$ cat config.mk
export PLATFORM = asap7
export DESIGN_NAME = branch_predictor
export DESIGN_NICKNAME = d
export VERILOG_FILES = /design/src/rtl/bp_pkg.sv /design/src/rtl/branch_history_table.sv /design/src/rtl/branch_predictor.sv
export SDC_FILE = /design/constraint.sdc
export NUM_CORES = 1
export LEC_CHECK = 0
export BUFFER_PORTS_ARGS = -buffer_cell BUFx4_ASAP7_75t_R
export CAP_MARGIN = 5
export CORE_MARGIN = 1
export CORE_UTILIZATION = 57
export CORNER = WC
export DETAILED_ROUTE_END_ITERATION = 7
export GPL_TIMING_DRIVEN = 1
export PLACE_DENSITY = 0.88
export SKIP_CTS_REPAIR_TIMING = 1
export SLEW_MARGIN = 20
export SYNTH_ARGS = -nofsm -noshare
export SYNTH_HDL_FRONTEND = slang
export SYNTH_SLANG_ARGS = --single-unit
$ cat constraint.sdc
# times in ps, capacitances in fF
create_clock -name clk -period 1000 [get_ports clk]
set_input_delay 150 -clock clk [delete_from_list [all_inputs] [get_ports clk]]
set_output_delay 150 -clock clk [all_outputs]
set_load 5 [all_outputs]
$ cat src/rtl/bp_pkg.sv
// Shared definitions for the branch predictor.
//   ctr_t       : 2-bit saturating branch-history counter encoding
//   CTR_RESET   : value every history entry takes on reset
//   ctr_next()  : saturating step toward taken (dir=1) or not-taken (dir=0)
package bp_pkg;

    typedef enum logic [1:0] {
        SNT = 2'd0,
        WNT = 2'd1,
        WT  = 2'd2,
        ST  = 2'd3
    } ctr_t;

    localparam ctr_t CTR_RESET = WNT;

    function automatic ctr_t ctr_next(input ctr_t c, input logic dir);
        logic [1:0] v;
        v = c;
        if (dir && v != 2'd3) begin
            v = v + 2'd1;
        end else if (!dir && v != 2'd0) begin
            v = v - 2'd1;
        end
        return ctr_t'(v);
    endfunction

endpackage

$ cat src/rtl/branch_history_table.sv
// Array of 2-bit saturating counters indexed by PC bits.
// Ports:
//   clk, rst          : clock, synchronous active-high reset (all entries -> WNT)
//   rd_idx / rd_ctr   : combinational read port
//   upd_en, upd_idx,
//   upd_dir           : synchronous update, dir=1 steps toward taken
module branch_history_table
    import bp_pkg::*;
#(
    parameter int unsigned entries = 16,
    localparam int unsigned iw = $clog2(entries)
) (
    input  logic          clk,
    input  logic          rst,
    input  logic [iw-1:0] rd_idx,
    output ctr_t          rd_ctr,
    input  logic          upd_en,
    input  logic [iw-1:0] upd_idx,
    input  logic          upd_dir
);

    ctr_t table_q [entries];

    // No bypass: a same-cycle update is visible only after the edge.
    assign rd_ctr = table_q[rd_idx];

    always_ff @(posedge clk) begin
        if (rst) begin
            for (int unsigned i = 0; i < entries; i++) begin
                table_q[i] <= CTR_RESET;
            end
        end else if (upd_en) begin
            table_q[upd_idx] <= ctr_next(table_q[upd_idx], upd_dir);
        end
    end

endmodule

$ cat src/rtl/branch_predictor.sv
// Branch prediction and resolution unit for the 5-stage pipeline.
// Predicts for the IF-stage PC from the history table and resolves BEQ/BNE
// in ID from the operand-equality bit; a mispredict raises a registered
// one-cycle flush with the corrected fetch PC and trains the table.
// Ports:
//   clk, rst                  : clock, synchronous active-high reset
//   if_pc / pred_taken        : IF PC and its combinational prediction
//   id_valid, id_stall        : ID instruction valid / ID held by hazard
//   id_is_beq, id_is_bne      : branch type (both set = not a branch)
//   id_equal                  : ID operand-equality result
//   id_pred_taken             : prediction carried with the ID instruction
//   id_pc, id_target,
//   id_pc_plus4               : branch PC, taken target, fall-through
//   flush, redirect_pc        : one-cycle squash pulse and fetch PC
//   branch_count,
//   mispredict_count          : saturating statistics
module branch_predictor
    import bp_pkg::*;
#(
    parameter int unsigned width     = 32,
    parameter int unsigned entries   = 16,
    parameter int unsigned cnt_width = 16
) (
    input  logic                 clk,
    input  logic                 rst,
    input  logic [width-1:0]     if_pc,
    output logic                 pred_taken,
    input  logic                 id_valid,
    input  logic                 id_stall,
    input  logic                 id_is_beq,
    input  logic                 id_is_bne,
    input  logic                 id_equal,
    input  logic                 id_pred_taken,
    input  logic [width-1:0]     id_pc,
    input  logic [width-1:0]     id_target,
    input  logic [width-1:0]     id_pc_plus4,
    output logic                 flush,
    output logic [width-1:0]     redirect_pc,
    output logic [cnt_width-1:0] branch_count,
    output logic [cnt_width-1:0] mispredict_count
);

    localparam int unsigned iw = $clog2(entries);
    localparam logic [cnt_width-1:0] cnt_one = {{(cnt_width-1){1'b0}}, 1'b1};

    ctr_t          if_ctr;
    logic [iw-1:0] if_idx;
    logic [iw-1:0] id_idx;
    logic          resolve;
    logic          taken;
    logic          mispredict;

    assign if_idx = if_pc[iw+1:2];
    assign id_idx = id_pc[iw+1:2];

    // While flush is high the ID slot holds a wrong-path instruction.
    assign resolve    = id_valid & ~id_stall & ~flush & (id_is_beq ^ id_is_bne);
    assign taken      = (id_is_beq & id_equal) | (id_is_bne & ~id_equal);
    assign mispredict = taken ^ id_pred_taken;

    assign pred_taken = if_ctr[1];

    branch_history_table #(
        .entries (entries)
    ) u_bht (
        .clk     (clk),
        .rst     (rst),
        .rd_idx  (if_idx),
        .rd_ctr  (if_ctr),
        .upd_en  (resolve),
        .upd_idx (id_idx),
        .upd_dir (taken)
    );

    always_ff @(posedge clk) begin
        if (rst) begin
            flush            <= 1'b0;
            redirect_pc      <= '0;
            branch_count     <= '0;
            mispredict_count <= '0;
        end else begin
            flush <= resolve & mispredict;
            if (resolve & mispredict) begin
                redirect_pc <= taken ? id_target : id_pc_plus4;
            end
            if (resolve && branch_count != '1) begin
                branch_count <= branch_count + cnt_one;
            end
            if (resolve && mispredict && mispredict_count != '1) begin
                mispredict_count <= mispredict_count + cnt_one;
            end
        end
    end

    logic unused_bits;
    assign unused_bits = ^{if_pc[width-1:iw+2], if_pc[1:0],
                           id_pc[width-1:iw+2], id_pc[1:0], if_ctr[0]};

endmodule

==> impl_metrics.csv, run 1 <==
group,metric,value,unit
clocking,cts_tree,"done",
clocking,root_buffer,"BUFx4_ASAP7_75t_R",
timing,grt_setup_unrepaired,"false",
place,pre_cts_slack,320,ps
setup_path,critical-path-top-cell-by-count,"AND3x1_ASAP7_75t_R",
job,max-cap-violations,0,
clocking,worstSkewPairLatency,96,ps
place,gp_routability_congestion,0.547,
setup_path,cp_num_cells,7,
place,io_buffer_count,145,
yosys,yosys_register_bits,97,
setup_path,cpLargestDelayFamily,"simple AND/OR/NAND/NOR gates",
setup_path,critPathMaxFanout,32,
yosys,yosysUniqueCellTypes,31,
route,routed_via_density,6.96,
floorplanning,die_width,13.8,um
floorplanning,die_area,190,um2
global_route,globalRoutem2Util,21.2,%
floorplanning,floorplan.die.height,13.8,um
global_route,grt_start_max_net_pins,40,
timing,setup_viol_count_final,0,
floorplanning,floorplan.initialDensity,58.1,%
route,routedWlPerCell,1.84,um
setup_path,worst_ep_arrival_time,662,ps
setup_path,critical_path_class,"in -> reg",
yosys,synth_sequential_area_ratio,35.6,%
status,status,"complete, no violations",
timing,holdWs,86.2,ps
yosys,syn-mean-instance-area,0.113,um2
finish,area_growth_syn_to_layout,17.7,%
pwr,cell_area_power_density,2030,nW/um2
global_route,grtUsageTotal,10.4,%
hold_path,hold_path_class,"reg -> reg",
timing,worst_slew_pin_slew,199,ps
clocking,cts.sinks,97,
setup_path,timing.critical_path.from_type,"primary input",
route,wirelength,1.61,mm
global_route,grt_pass1_vias,5875,
finish,fillerInstances,684,
setup_path,critical_path_required,1074,ps
global_route,overflow,0,
global_route,m4_usage,5.61,%
timing,clock-skew-final,6.96,ps
finish,nets,920,
route,antenna_violating_nets_post_route,0,
route,drt_first_iter_violations,117,
yosys,mappedNetlistArea,79.4,um2
pwr,worst_ir_drop_vdd,1.09,mV
yosys,synth.yosys.warnings,1,
yosys,synthesis.nets,836,
global_route,global_route.peak_usage_layer,"M2",
setup_path,crit_path_end_kind,"flop",
setup_path,critical_path.slowest_cell,"AND4x1_ASAP7_75t_R",
setup_path,cp_slowest_stage_delay,120,ps
timing,timing.setup.tns,0,ps
pwr,leakage,1360,nW
finish,diodes,0,
timing,final_critical_path_setup_slack,412,ps
timing,max_slew_margin,37.9,%
timing,fin_crit_period,589,ps
clocking,htreeDepth,3,
setup_path,worstPathCellList,"BUFx4, INVx2, AND4x1, AND3x1, AND3x1, OR3x1, OA21x2",
yosys,syn_inst,700,
route,vias,6094,
timing,max_freq,1700,MHz
global_route,first_pass_grt_wire_length,2.64,mm
clocking,clkSlewWorstSetupHoldPaths,43,ps
floorplanning,placeableCoreArea,137,um2
floorplanning,top_level_port_count,202,
timing,final_cycle_share,58.9,%
clocking,ctsLongestPathBuffers,2,
route,detail_route.first_pass.iterations,4,
floorplanning,rows,43,
timing,count_of_pins_over_their_slew_limit,0,
hold_path,worstHoldPathCells,1,
setup_path,cell_depth_of_the_worst_flop_to_flop_path,6,
setup_path,critPathBufInv,2,
place,detailedPlacementHpwl,1.20,mm
timing,timing_hold_violations_final,0,
global_route,globalRoutem3Util,20.2,%
finish,layout-drive-gt1-share,39.8,%
clocking,cts_buffers,9,
route,drc_errors,0,
==> area by class of cell <==
| cell class | instances | area [um2] | area share (%) |
|---|---|---|---|
| clock buffers | 14 | 1.87 | 2.00 |
| multi-input cells | 404 | 40.0 | 42.9 |
| inverters | 122 | 5.35 | 5.73 |
| flip-flops and latches | 97 | 28.3 | 30.3 |
| well taps | 86 | 2.51 | 2.69 |
| clock inverters | 2 | 0.175 | 0.187 |
| repair buffers | 150 | 15.2 | 16.2 |
==> synth_stat cells <==
| cell | count | area [um2] |
|---|---|---|
| BUFx2_ASAP7_75t_R | 74 | 5.39 |
| AOI211x1_ASAP7_75t_R | 1 | 0.175 |
| AO21x1_ASAP7_75t_R | 94 | 8.22 |
| NAND3x1_ASAP7_75t_R | 2 | 0.321 |
| OR5x2_ASAP7_75t_R | 1 | 0.131 |
| OR2x2_ASAP7_75t_R | 2 | 0.175 |
| OR2x4_ASAP7_75t_R | 2 | 0.233 |
| OR4x1_ASAP7_75t_R | 9 | 0.919 |
| AND3x1_ASAP7_75t_R | 37 | 3.24 |
| AND5x1_ASAP7_75t_R | 3 | 0.350 |
| XNOR2x2_ASAP7_75t_R | 9 | 1.44 |
| AOI21x1_ASAP7_75t_R | 3 | 0.350 |
| MAJx2_ASAP7_75t_R | 2 | 0.262 |
| OA211x2_ASAP7_75t_R | 59 | 6.88 |
| OR3x1_ASAP7_75t_R | 33 | 2.89 |
| OR4x2_ASAP7_75t_R | 2 | 0.233 |
| INVx1_ASAP7_75t_R | 122 | 5.34 |
| OR5x1_ASAP7_75t_R | 5 | 0.583 |
| OA33x2_ASAP7_75t_R | 2 | 0.292 |
| NOR3x1_ASAP7_75t_R | 9 | 1.44 |
| BUFx3_ASAP7_75t_R | 2 | 0.175 |
| AND4x1_ASAP7_75t_R | 6 | 0.612 |
| XOR2x2_ASAP7_75t_R | 1 | 0.160 |
| NAND2x2_ASAP7_75t_R | 1 | 0.146 |
| NOR2x1_ASAP7_75t_R | 12 | 1.05 |
| NAND2x1_ASAP7_75t_R | 38 | 3.32 |
| DFFHQNx1_ASAP7_75t_R | 97 | 28.3 |
| BUFx6f_ASAP7_75t_R | 1 | 0.146 |
| OAI21x1_ASAP7_75t_R | 5 | 0.583 |
| OA21x2_ASAP7_75t_R | 17 | 1.74 |
| AND2x2_ASAP7_75t_R | 49 | 4.29 |
==> placed cells by master (no fill, tap or decap), drive strengths merged <==
cell type    n
INV        124
XNOR2        9
NOR3         9
OAI21        5
OA21        17
NOR2        12
OR2          4
AND2        49
OA33         2
MAJ          2
AO21        94
AND5         3
BUF        164
DFFHQN      97
AOI211       1
OR4         11
XOR2         1
AND3        37
OR3         33
NAND2       39
NAND3        2
OA211       59
OR5          6
AOI21        3
AND4         6
==> report_power, final <==
group	switching [mW]	leakage, nW	internal [mW]
logic	0.0182	1070	0.0189
registers	0.000733	259	0.0926
clock network	0.0298	36.5	0.0282
total	0.0487	1360	0.140
==> metrics by stage <==
step / instance area (um2) / util [%] / std cells / power (mW)
2_1_floorplan: 79.4 / - / 700 / 0.126
6_report: 93.4 / 68.3 / 875 / 0.190
3_5_place_dp: 91.3 / 66.8 / 859 / 0.136
5_1_grt: 93.4 / 68.3 / 875 / 0.195
4_1_cts: 93.4 / 68.3 / 875 / 0.190
3_3_place_gp: 91.3 / 66.8 / 859 / 0.135
==> registers in the layout, summed over array words and instances (netlist names) <==
| name | cells |
|---|---|
| redirect_pc | 32 |
| flush | 1 |
| branch_count | 16 |
| mispredict_count | 16 |
| u_bht.table_q | 32 |
==> path summary, 6_finish.rpt <==
check | end | startpoint | slack, ps
max reg2reg | branch_count[14]$_SDFFE_PP0P_ | branch_count[3]$_SDFFE_PP0P_ | 436
min reg2reg | branch_count[15]$_SDFFE_PP0P_ | branch_count[15]$_SDFFE_PP0P_ | 86
min | branch_count[15]$_SDFFE_PP0P_ | branch_count[15]$_SDFFE_PP0P_ | 86
max | u_bht.table_q[13][0]$_SDFFCE_PN1P_ | rst | 412
==> cells by family (layout without fill, tap and decap cells) <==
family / Yosys count / in the layout / share of synthesized area [%]
buffers and inverters: 199 / 288 / 13.9
xor gates and xnor gates: 10 / 10 / 2.02
DFF: 97 / 97 / 35.6
and+or+nand+nor: 211 / 211 / 25.1
adders and majority gates: 2 / 2 / 0.331
AOI/OAI and AO/OA: 181 / 181 / 23.0
==> metal layers <==
layer | share of wire (%) | routed length (um) | vias to the layer above
M2 | 34 | 541 | 3111
M1 | - | - | 2463
M4 | 13 | 209 | 91
M6 | 0 | 0 | 2
M7 | 0 | 0 | -
M3 | 48 | 773 | 423
M5 | 5.3 | 85 | 4
(Power assumes the default switching activity.)
==> inputs of run 2 (changes only) <==
CORE_UTILIZATION = 53   (was 57)
PLACE_DENSITY = 0.83   (was 0.88)
clock period = 595 ps   (was 1000 ps; I/O delays follow)
==> impl_metrics.csv, run 2 (synthesized netlist as in run 1, its figures left out) <==
group,metric,value,unit
global_route,grt_start_max_net_pins,69,
route,m3_length,781,um
clocking,ctsLongestPathBuffers,2,
clocking,cts_buffers,9,
floorplanning,die_area,203,um2
route,routed_via_density,6.97,
setup_path,critPathMaxFanout,4,
route,detail_route.first_pass.iterations,4,
finish,area_growth_syn_to_layout,18.0,%
finish,final_cell_mix,"BUFx4_ASAP7_75t_R, INVx1_ASAP7_75t_R, DFFHQNx1_ASAP7_75t_R, AO21x1_ASAP7_75t_R, OA211x2_ASAP7_75t_R",
hold_path,min_delay_worst_endpoint,"redirect_pc[4]$_SDFFE_PP0P_",
route,antenna_violating_nets_post_route,0,
setup_path,reg2reg_slack,63,ps
job,max-cap-violations,0,
floorplanning,placeableCoreArea,148,um2
timing,worst_slew_pin_slew,233,ps
floorplanning,top_level_port_count,202,
setup_path,cpLargestDelayFamily,"simple AND/OR/NAND/NOR gates",
pwr,cell_area_power_density,3260,nW/um2
setup_path,worstPathCellList,"OR5x1, OR3x1, OR4x2, OR4x1, OR4x1, NAND2x2",
setup_path,cp_slowest_stage_delay,109,ps
route,wirelength,1.64,mm
timing,final_cycle_share,89.5,%
route,routedWlPerCell,1.86,um
clocking,clkSlewWorstSetupHoldPaths,47,ps
setup_path,critical_path.slowest_cell,"DFFHQNx1_ASAP7_75t_R",
setup_path,critical_path_required,673,ps
clocking,htreeDepth,3,
floorplanning,die_width,14.2,um
finish,final_cells,883,
setup_path,critical_path_class,"reg -> reg",
clocking,cts_tree,"done",
timing,count_of_pins_over_their_slew_limit,0,
pwr,leakage,1360,nW
hold_path,hold_start,"id_target[4]",
place,detailedPlacementHpwl,1.23,mm
global_route,first_pass_grt_wire_length,2.60,mm
finish,fillerInstances,813,
place,io_buffer_count,145,
hold_path,hold_path_class,"in -> reg",
timing,grt_setup_unrepaired,"false",
timing,max_freq,1880,MHz
setup_path,worst_ep_arrival_time,610,ps
setup_path,timing.critical_path.from_type,"flop",
global_route,grt_pass1_vias,5925,
global_route,grtUsageTotal,9.98,%
route,wl_m2,567,um
timing,timing_hold_violations_final,0,
setup_path,crit-reg2reg-capture,"branch_count[14]$_SDFFE_PP0P_",
floorplanning,rows,45,
timing,max_slew_margin,27.3,%
setup_path,critical-path-top-cell-by-count,"OR4x1_ASAP7_75t_R",
floorplanning,floorplan.initialDensity,53.5,%
clocking,cts.sinks,97,
setup_path,worst_r2r_startpoint,"branch_count[3]$_SDFFE_PP0P_",
route,drt_first_iter_violations,149,
clocking,worstSkewPairLatency,99,ps
place,number_of_cells_after_detailed_placement,867,
place,gp_routability_congestion,0.567,
finish,mostFrequentLayoutCell,"BUFx4_ASAP7_75t_R",
clocking,root_buffer,"BUFx4_ASAP7_75t_R",
finish,diodes,0,
hold_path,worstHoldPathCells,3,
status,status,"complete, no violations",
timing,fin_crit_period,532,ps
finish,nets,924,
global_route,overflow,0,
floorplanning,floorplan.die.height,14.2,um
setup_path,cell_depth_of_the_worst_flop_to_flop_path,6,
finish,layout-drive-gt1-share,40.2,%
setup_path,critPathBufInv,0,
route,route.m4.wl,229,um
pwr,worst_ir_drop_vdd,1.14,mV
route,vias,6153,
timing,timing.setup.tns,0,ps
setup_path,crit_path_end_kind,"flop",
finish,biggestRegsByFlops,"redirect_pc: 32 flops, u_bht.table_q: 32 flops",
timing,clock-skew-final,7.84,ps
route,drc_errors,0,
timing,setup_viol_count_final,0,
run 2: routing by layer:
metal  GRT usage (%)  vias up  share of wire [%]
M1                 -     2471                  -
M2              20.1     3177                 35
M3              19.5      426                 48
M4              6.19       79                 14
M5              3.14        0                3.7
M6                 0        0                  0
M7                 0        -                  0
run 2: per-stage QoR:
step	utilization [%]	power, mW	cell area (um2)	hold slack (ps)	setup WS [ps]
2_1_floorplan	-	0.211	79.4	80.7	62.5
3_3_place_gp	61.9	0.227	91.8	83.4	69.9
3_5_place_dp	61.9	0.228	91.8	85.1	70.2
4_1_cts	63.1	0.306	93.6	70.7	64.9
5_1_grt	63.1	0.314	93.6	68.6	54.0
6_report	63.1	0.305	93.6	73.9	62.6
run 2: report_power, final:
part / total (mW) / switching (mW) / internal (mW) / leakage, nW
combinational: 0.0640 / 0.0308 / 0.0321 / 1070
clock: 0.0844 / 0.0552 / 0.0292 / 27.1
sequential: 0.157 / 0.00124 / 0.156 / 259
run 2: tightest hold or removal path, cell delays in order:
cell and delay [ps]:
BUFx4_ASAP7_75t_R 33, AO21x1_ASAP7_75t_R 30, OA211x2_ASAP7_75t_R 46
run 2: final cells by class:
| class | count | area, um2 | area share, % |
|---|---|---|---|
| clock buffer | 10 | 1.04 | 1.11 |
| clock inverter | 6 | 0.816 | 0.872 |
| inverter | 122 | 5.35 | 5.71 |
| multi-input combinational | 404 | 40.1 | 42.8 |
| sequential | 97 | 28.3 | 30.2 |
| tap | 90 | 2.62 | 2.80 |
| timing repair buffer | 154 | 15.5 | 16.5 |
run 2: how the worst max path moves through the flow:
| stage | from | to | cells after the start |
|---|---|---|---|
| floorplan | branch_count[3]$_SDFFE_PP0P_ | branch_count[14]$_SDFFE_PP0P_ | 7 |
| global placement | id_pc[3] | u_bht.table_q[15][0]$_SDFFCE_PN1P_ | 7 |
| detailed placement | id_pc[3] | u_bht.table_q[12][0]$_SDFFCE_PN1P_ | 7 |
| CTS | branch_count[3]$_SDFFE_PP0P_ | branch_count[14]$_SDFFE_PP0P_ | 6 |
| global route | branch_count[3]$_SDFFE_PP0P_ | branch_count[14]$_SDFFE_PP0P_ | 6 |
| finish | branch_count[3]$_SDFFE_PP0P_ | branch_count[14]$_SDFFE_PP0P_ | 6 |
==> inputs of run 3 (changes only) <==
--- a/config.mk
+++ b/config.mk
@@ -15,2 +15,3 @@
 export PLACE_DENSITY = 0.83
+export RECOVER_POWER = 100
 export SKIP_CTS_REPAIR_TIMING = 1
==> constraint.sdc (replaced) <==
# times in ps, capacitances in fF
create_clock -name clk -period 595 [get_ports clk]
set_input_delay 0 -clock clk [delete_from_list [all_inputs] [get_ports clk]]
set_output_delay 0 -clock clk [all_outputs]
set_load 5 [all_outputs]
==> impl_metrics.csv, run 3 (synthesized netlist as in run 1, its figures left out) <==
group,metric,value,unit
hold_path,hold_path_class,"in -> reg",
setup_path,cell_depth_of_the_worst_flop_to_flop_path,6,
route,drc_errors,0,
setup_path,critical-path-top-cell-by-count,"OR4x1_ASAP7_75t_R",
floorplanning,placeableCoreArea,148,um2
timing,timing_hold_violations_final,0,
setup_path,crit_path_end_kind,"flop",
timing,worst_slew_pin_slew,222,ps
setup_path,critical_path_class,"reg -> reg",
job,max-cap-violations,0,
timing,clock-skew-final,7.36,ps
finish,biggestRegsByFlops,"redirect_pc: 32 flops, u_bht.table_q: 32 flops",
global_route,overflow,0,
timing,holdWs,10.7,ps
route,vias,6268,
route,drt_first_iter_violations,127,
status,status,"complete, no violations",
route,detail_route.first_pass.iterations,4,
setup_path,critPathMaxFanout,4,
global_route,grt_pass1_vias,5993,
finish,area_growth_syn_to_layout,22.3,%
pwr,post-layout-total-power,0.336,mW
floorplanning,die_width,14.2,um
setup_path,reg2reg_slack,71,ps
pwr,cell_area_power_density,3460,nW/um2
clocking,cts_buffers,9,
floorplanning,top_level_port_count,202,
pwr,leakage,1410,nW
hold_path,hold_start,"id_pc_plus4[2]",
finish,mostFrequentLayoutCell,"BUFx4_ASAP7_75t_R",
clocking,htreeDepth,3,
timing,final_cycle_share,88.1,%
setup_path,cp_slowest_stage_delay,106,ps
clocking,cts_tree,"done",
finish,diodes,0,
pwr,worst_ir_drop_vdd,1.24,mV
timing,timing.setup.tns,0,ps
setup_path,worst_r2r_startpoint,"branch_count[3]$_SDFFE_PP0P_",
finish,final_cells,920,
timing,setup_viol_count_final,0,
place,detailedPlacementHpwl,1.23,mm
timing,count_of_pins_over_their_slew_limit,0,
place,postPlaceCellArea,91.7,um2
timing,max_freq,1910,MHz
clocking,clkSlewWorstSetupHoldPaths,45,ps
finish,layout-drive-gt1-share,42.9,%
setup_path,critical_path.slowest_cell,"DFFHQNx1_ASAP7_75t_R",
route,routed_via_density,6.81,
floorplanning,floorplan.initialDensity,53.5,%
finish,layout.cell_area.non_filler,97.1,um2
setup_path,crit-reg2reg-capture,"branch_count[14]$_SDFFE_PP0P_",
floorplanning,die_area,203,um2
setup_path,worst_ep_arrival_time,600,ps
setup_path,timing.critical_path.from_type,"flop",
timing,fin_crit_period,524,ps
timing,grt_setup_unrepaired,"false",
clocking,ctsLongestPathBuffers,2,
place,io_buffer_count,145,
clocking,cts.sinks,97,
clocking,root_buffer,"BUFx4_ASAP7_75t_R",
finish,fillerInstances,769,
hold_path,worstHoldPathCells,4,
place,number_of_cells_after_detailed_placement,866,
place,gp_routability_congestion,0.562,
clocking,worstSkewPairLatency,98,ps
floorplanning,floorplan.die.height,14.2,um
floorplanning,rows,45,
route,wirelength,1.69,mm
setup_path,critical_path_required,670,ps
route,routedWlPerCell,1.84,um
finish,nets,961,
setup_path,worstPathCellList,"OR5x1, OR3x1, OR4x2, OR4x1, OR4x1, NAND2x2",
hold_path,min_delay_worst_endpoint,"redirect_pc[2]$_SDFFE_PP0P_",
global_route,grtUsageTotal,10.0,%
finish,final_cell_mix,"BUFx4_ASAP7_75t_R, INVx1_ASAP7_75t_R, DFFHQNx1_ASAP7_75t_R, AO21x1_ASAP7_75t_R, OA211x2_ASAP7_75t_R",
route,antenna_violating_nets_post_route,0,
global_route,grt_start_max_net_pins,69,
timing,max_slew_margin,30.6,%
global_route,first_pass_grt_wire_length,2.63,mm
[run 3: per-layer routing]
layer | global-route usage (%) | vias to the layer above | wire length (um)
M7 | 0 | - | 0
M6 | 0 | 0 | 0
M5 | 3.37 | 0 | 74
M4 | 6.03 | 81 | 251
M3 | 20.0 | 443 | 822
M2 | 19.8 | 3199 | 545
M1 | - | 2545 | -
[run 3: how the worst max path moves through the flow]
stage / startpoint / cells past startpoint / end / slack (ps)
floorplan: branch_count[3]$_SDFFE_PP0P_ / 7 / branch_count[14]$_SDFFE_PP0P_ / 63
global placement: branch_count[3]$_SDFFE_PP0P_ / 6 / branch_count[14]$_SDFFE_PP0P_ / 82
detailed placement: branch_count[3]$_SDFFE_PP0P_ / 6 / branch_count[14]$_SDFFE_PP0P_ / 78
CTS: branch_count[3]$_SDFFE_PP0P_ / 6 / branch_count[14]$_SDFFE_PP0P_ / 70
global route: branch_count[3]$_SDFFE_PP0P_ / 6 / branch_count[14]$_SDFFE_PP0P_ / 60
finish: branch_count[3]$_SDFFE_PP0P_ / 6 / branch_count[14]$_SDFFE_PP0P_ / 71
[run 3: metrics by stage]
stage / utilization (%) / setup slack (ps)
2_1_floorplan: - / 62.5
3_3_place_gp: 61.8 / 82.0
3_5_place_dp: 61.8 / 77.9
4_1_cts: 63.6 / 70.2
5_1_grt: 65.5 / 59.9
6_report: 65.5 / 70.8
[run 3: critical path, delay by kind of cell (launching register included)]
| family | cells | cell delay [ps] |
|---|---|---|
| DFF | 1 | 106 |
| and+or+nand+nor | 6 | 395 |
[run 3: layout make-up]
class | count | area [um2] | share of cell area (%)
inverters | 122 | 5.35 | 5.51
repair buffers | 191 | 18.2 | 18.7
well taps | 90 | 2.62 | 2.70
clock buffers | 14 | 2.19 | 2.25
multi-input cells | 404 | 40.1 | 41.2
flip-flops and latches | 97 | 28.3 | 29.1
clock inverters | 2 | 0.437 | 0.450
[run 3: report_power, final]
group / switching, mW / internal, mW / total [mW]
registers: 0.00121 / 0.156 / 0.157
logic: 0.0318 / 0.0345 / 0.0674
clock network: 0.0523 / 0.0589 / 0.111
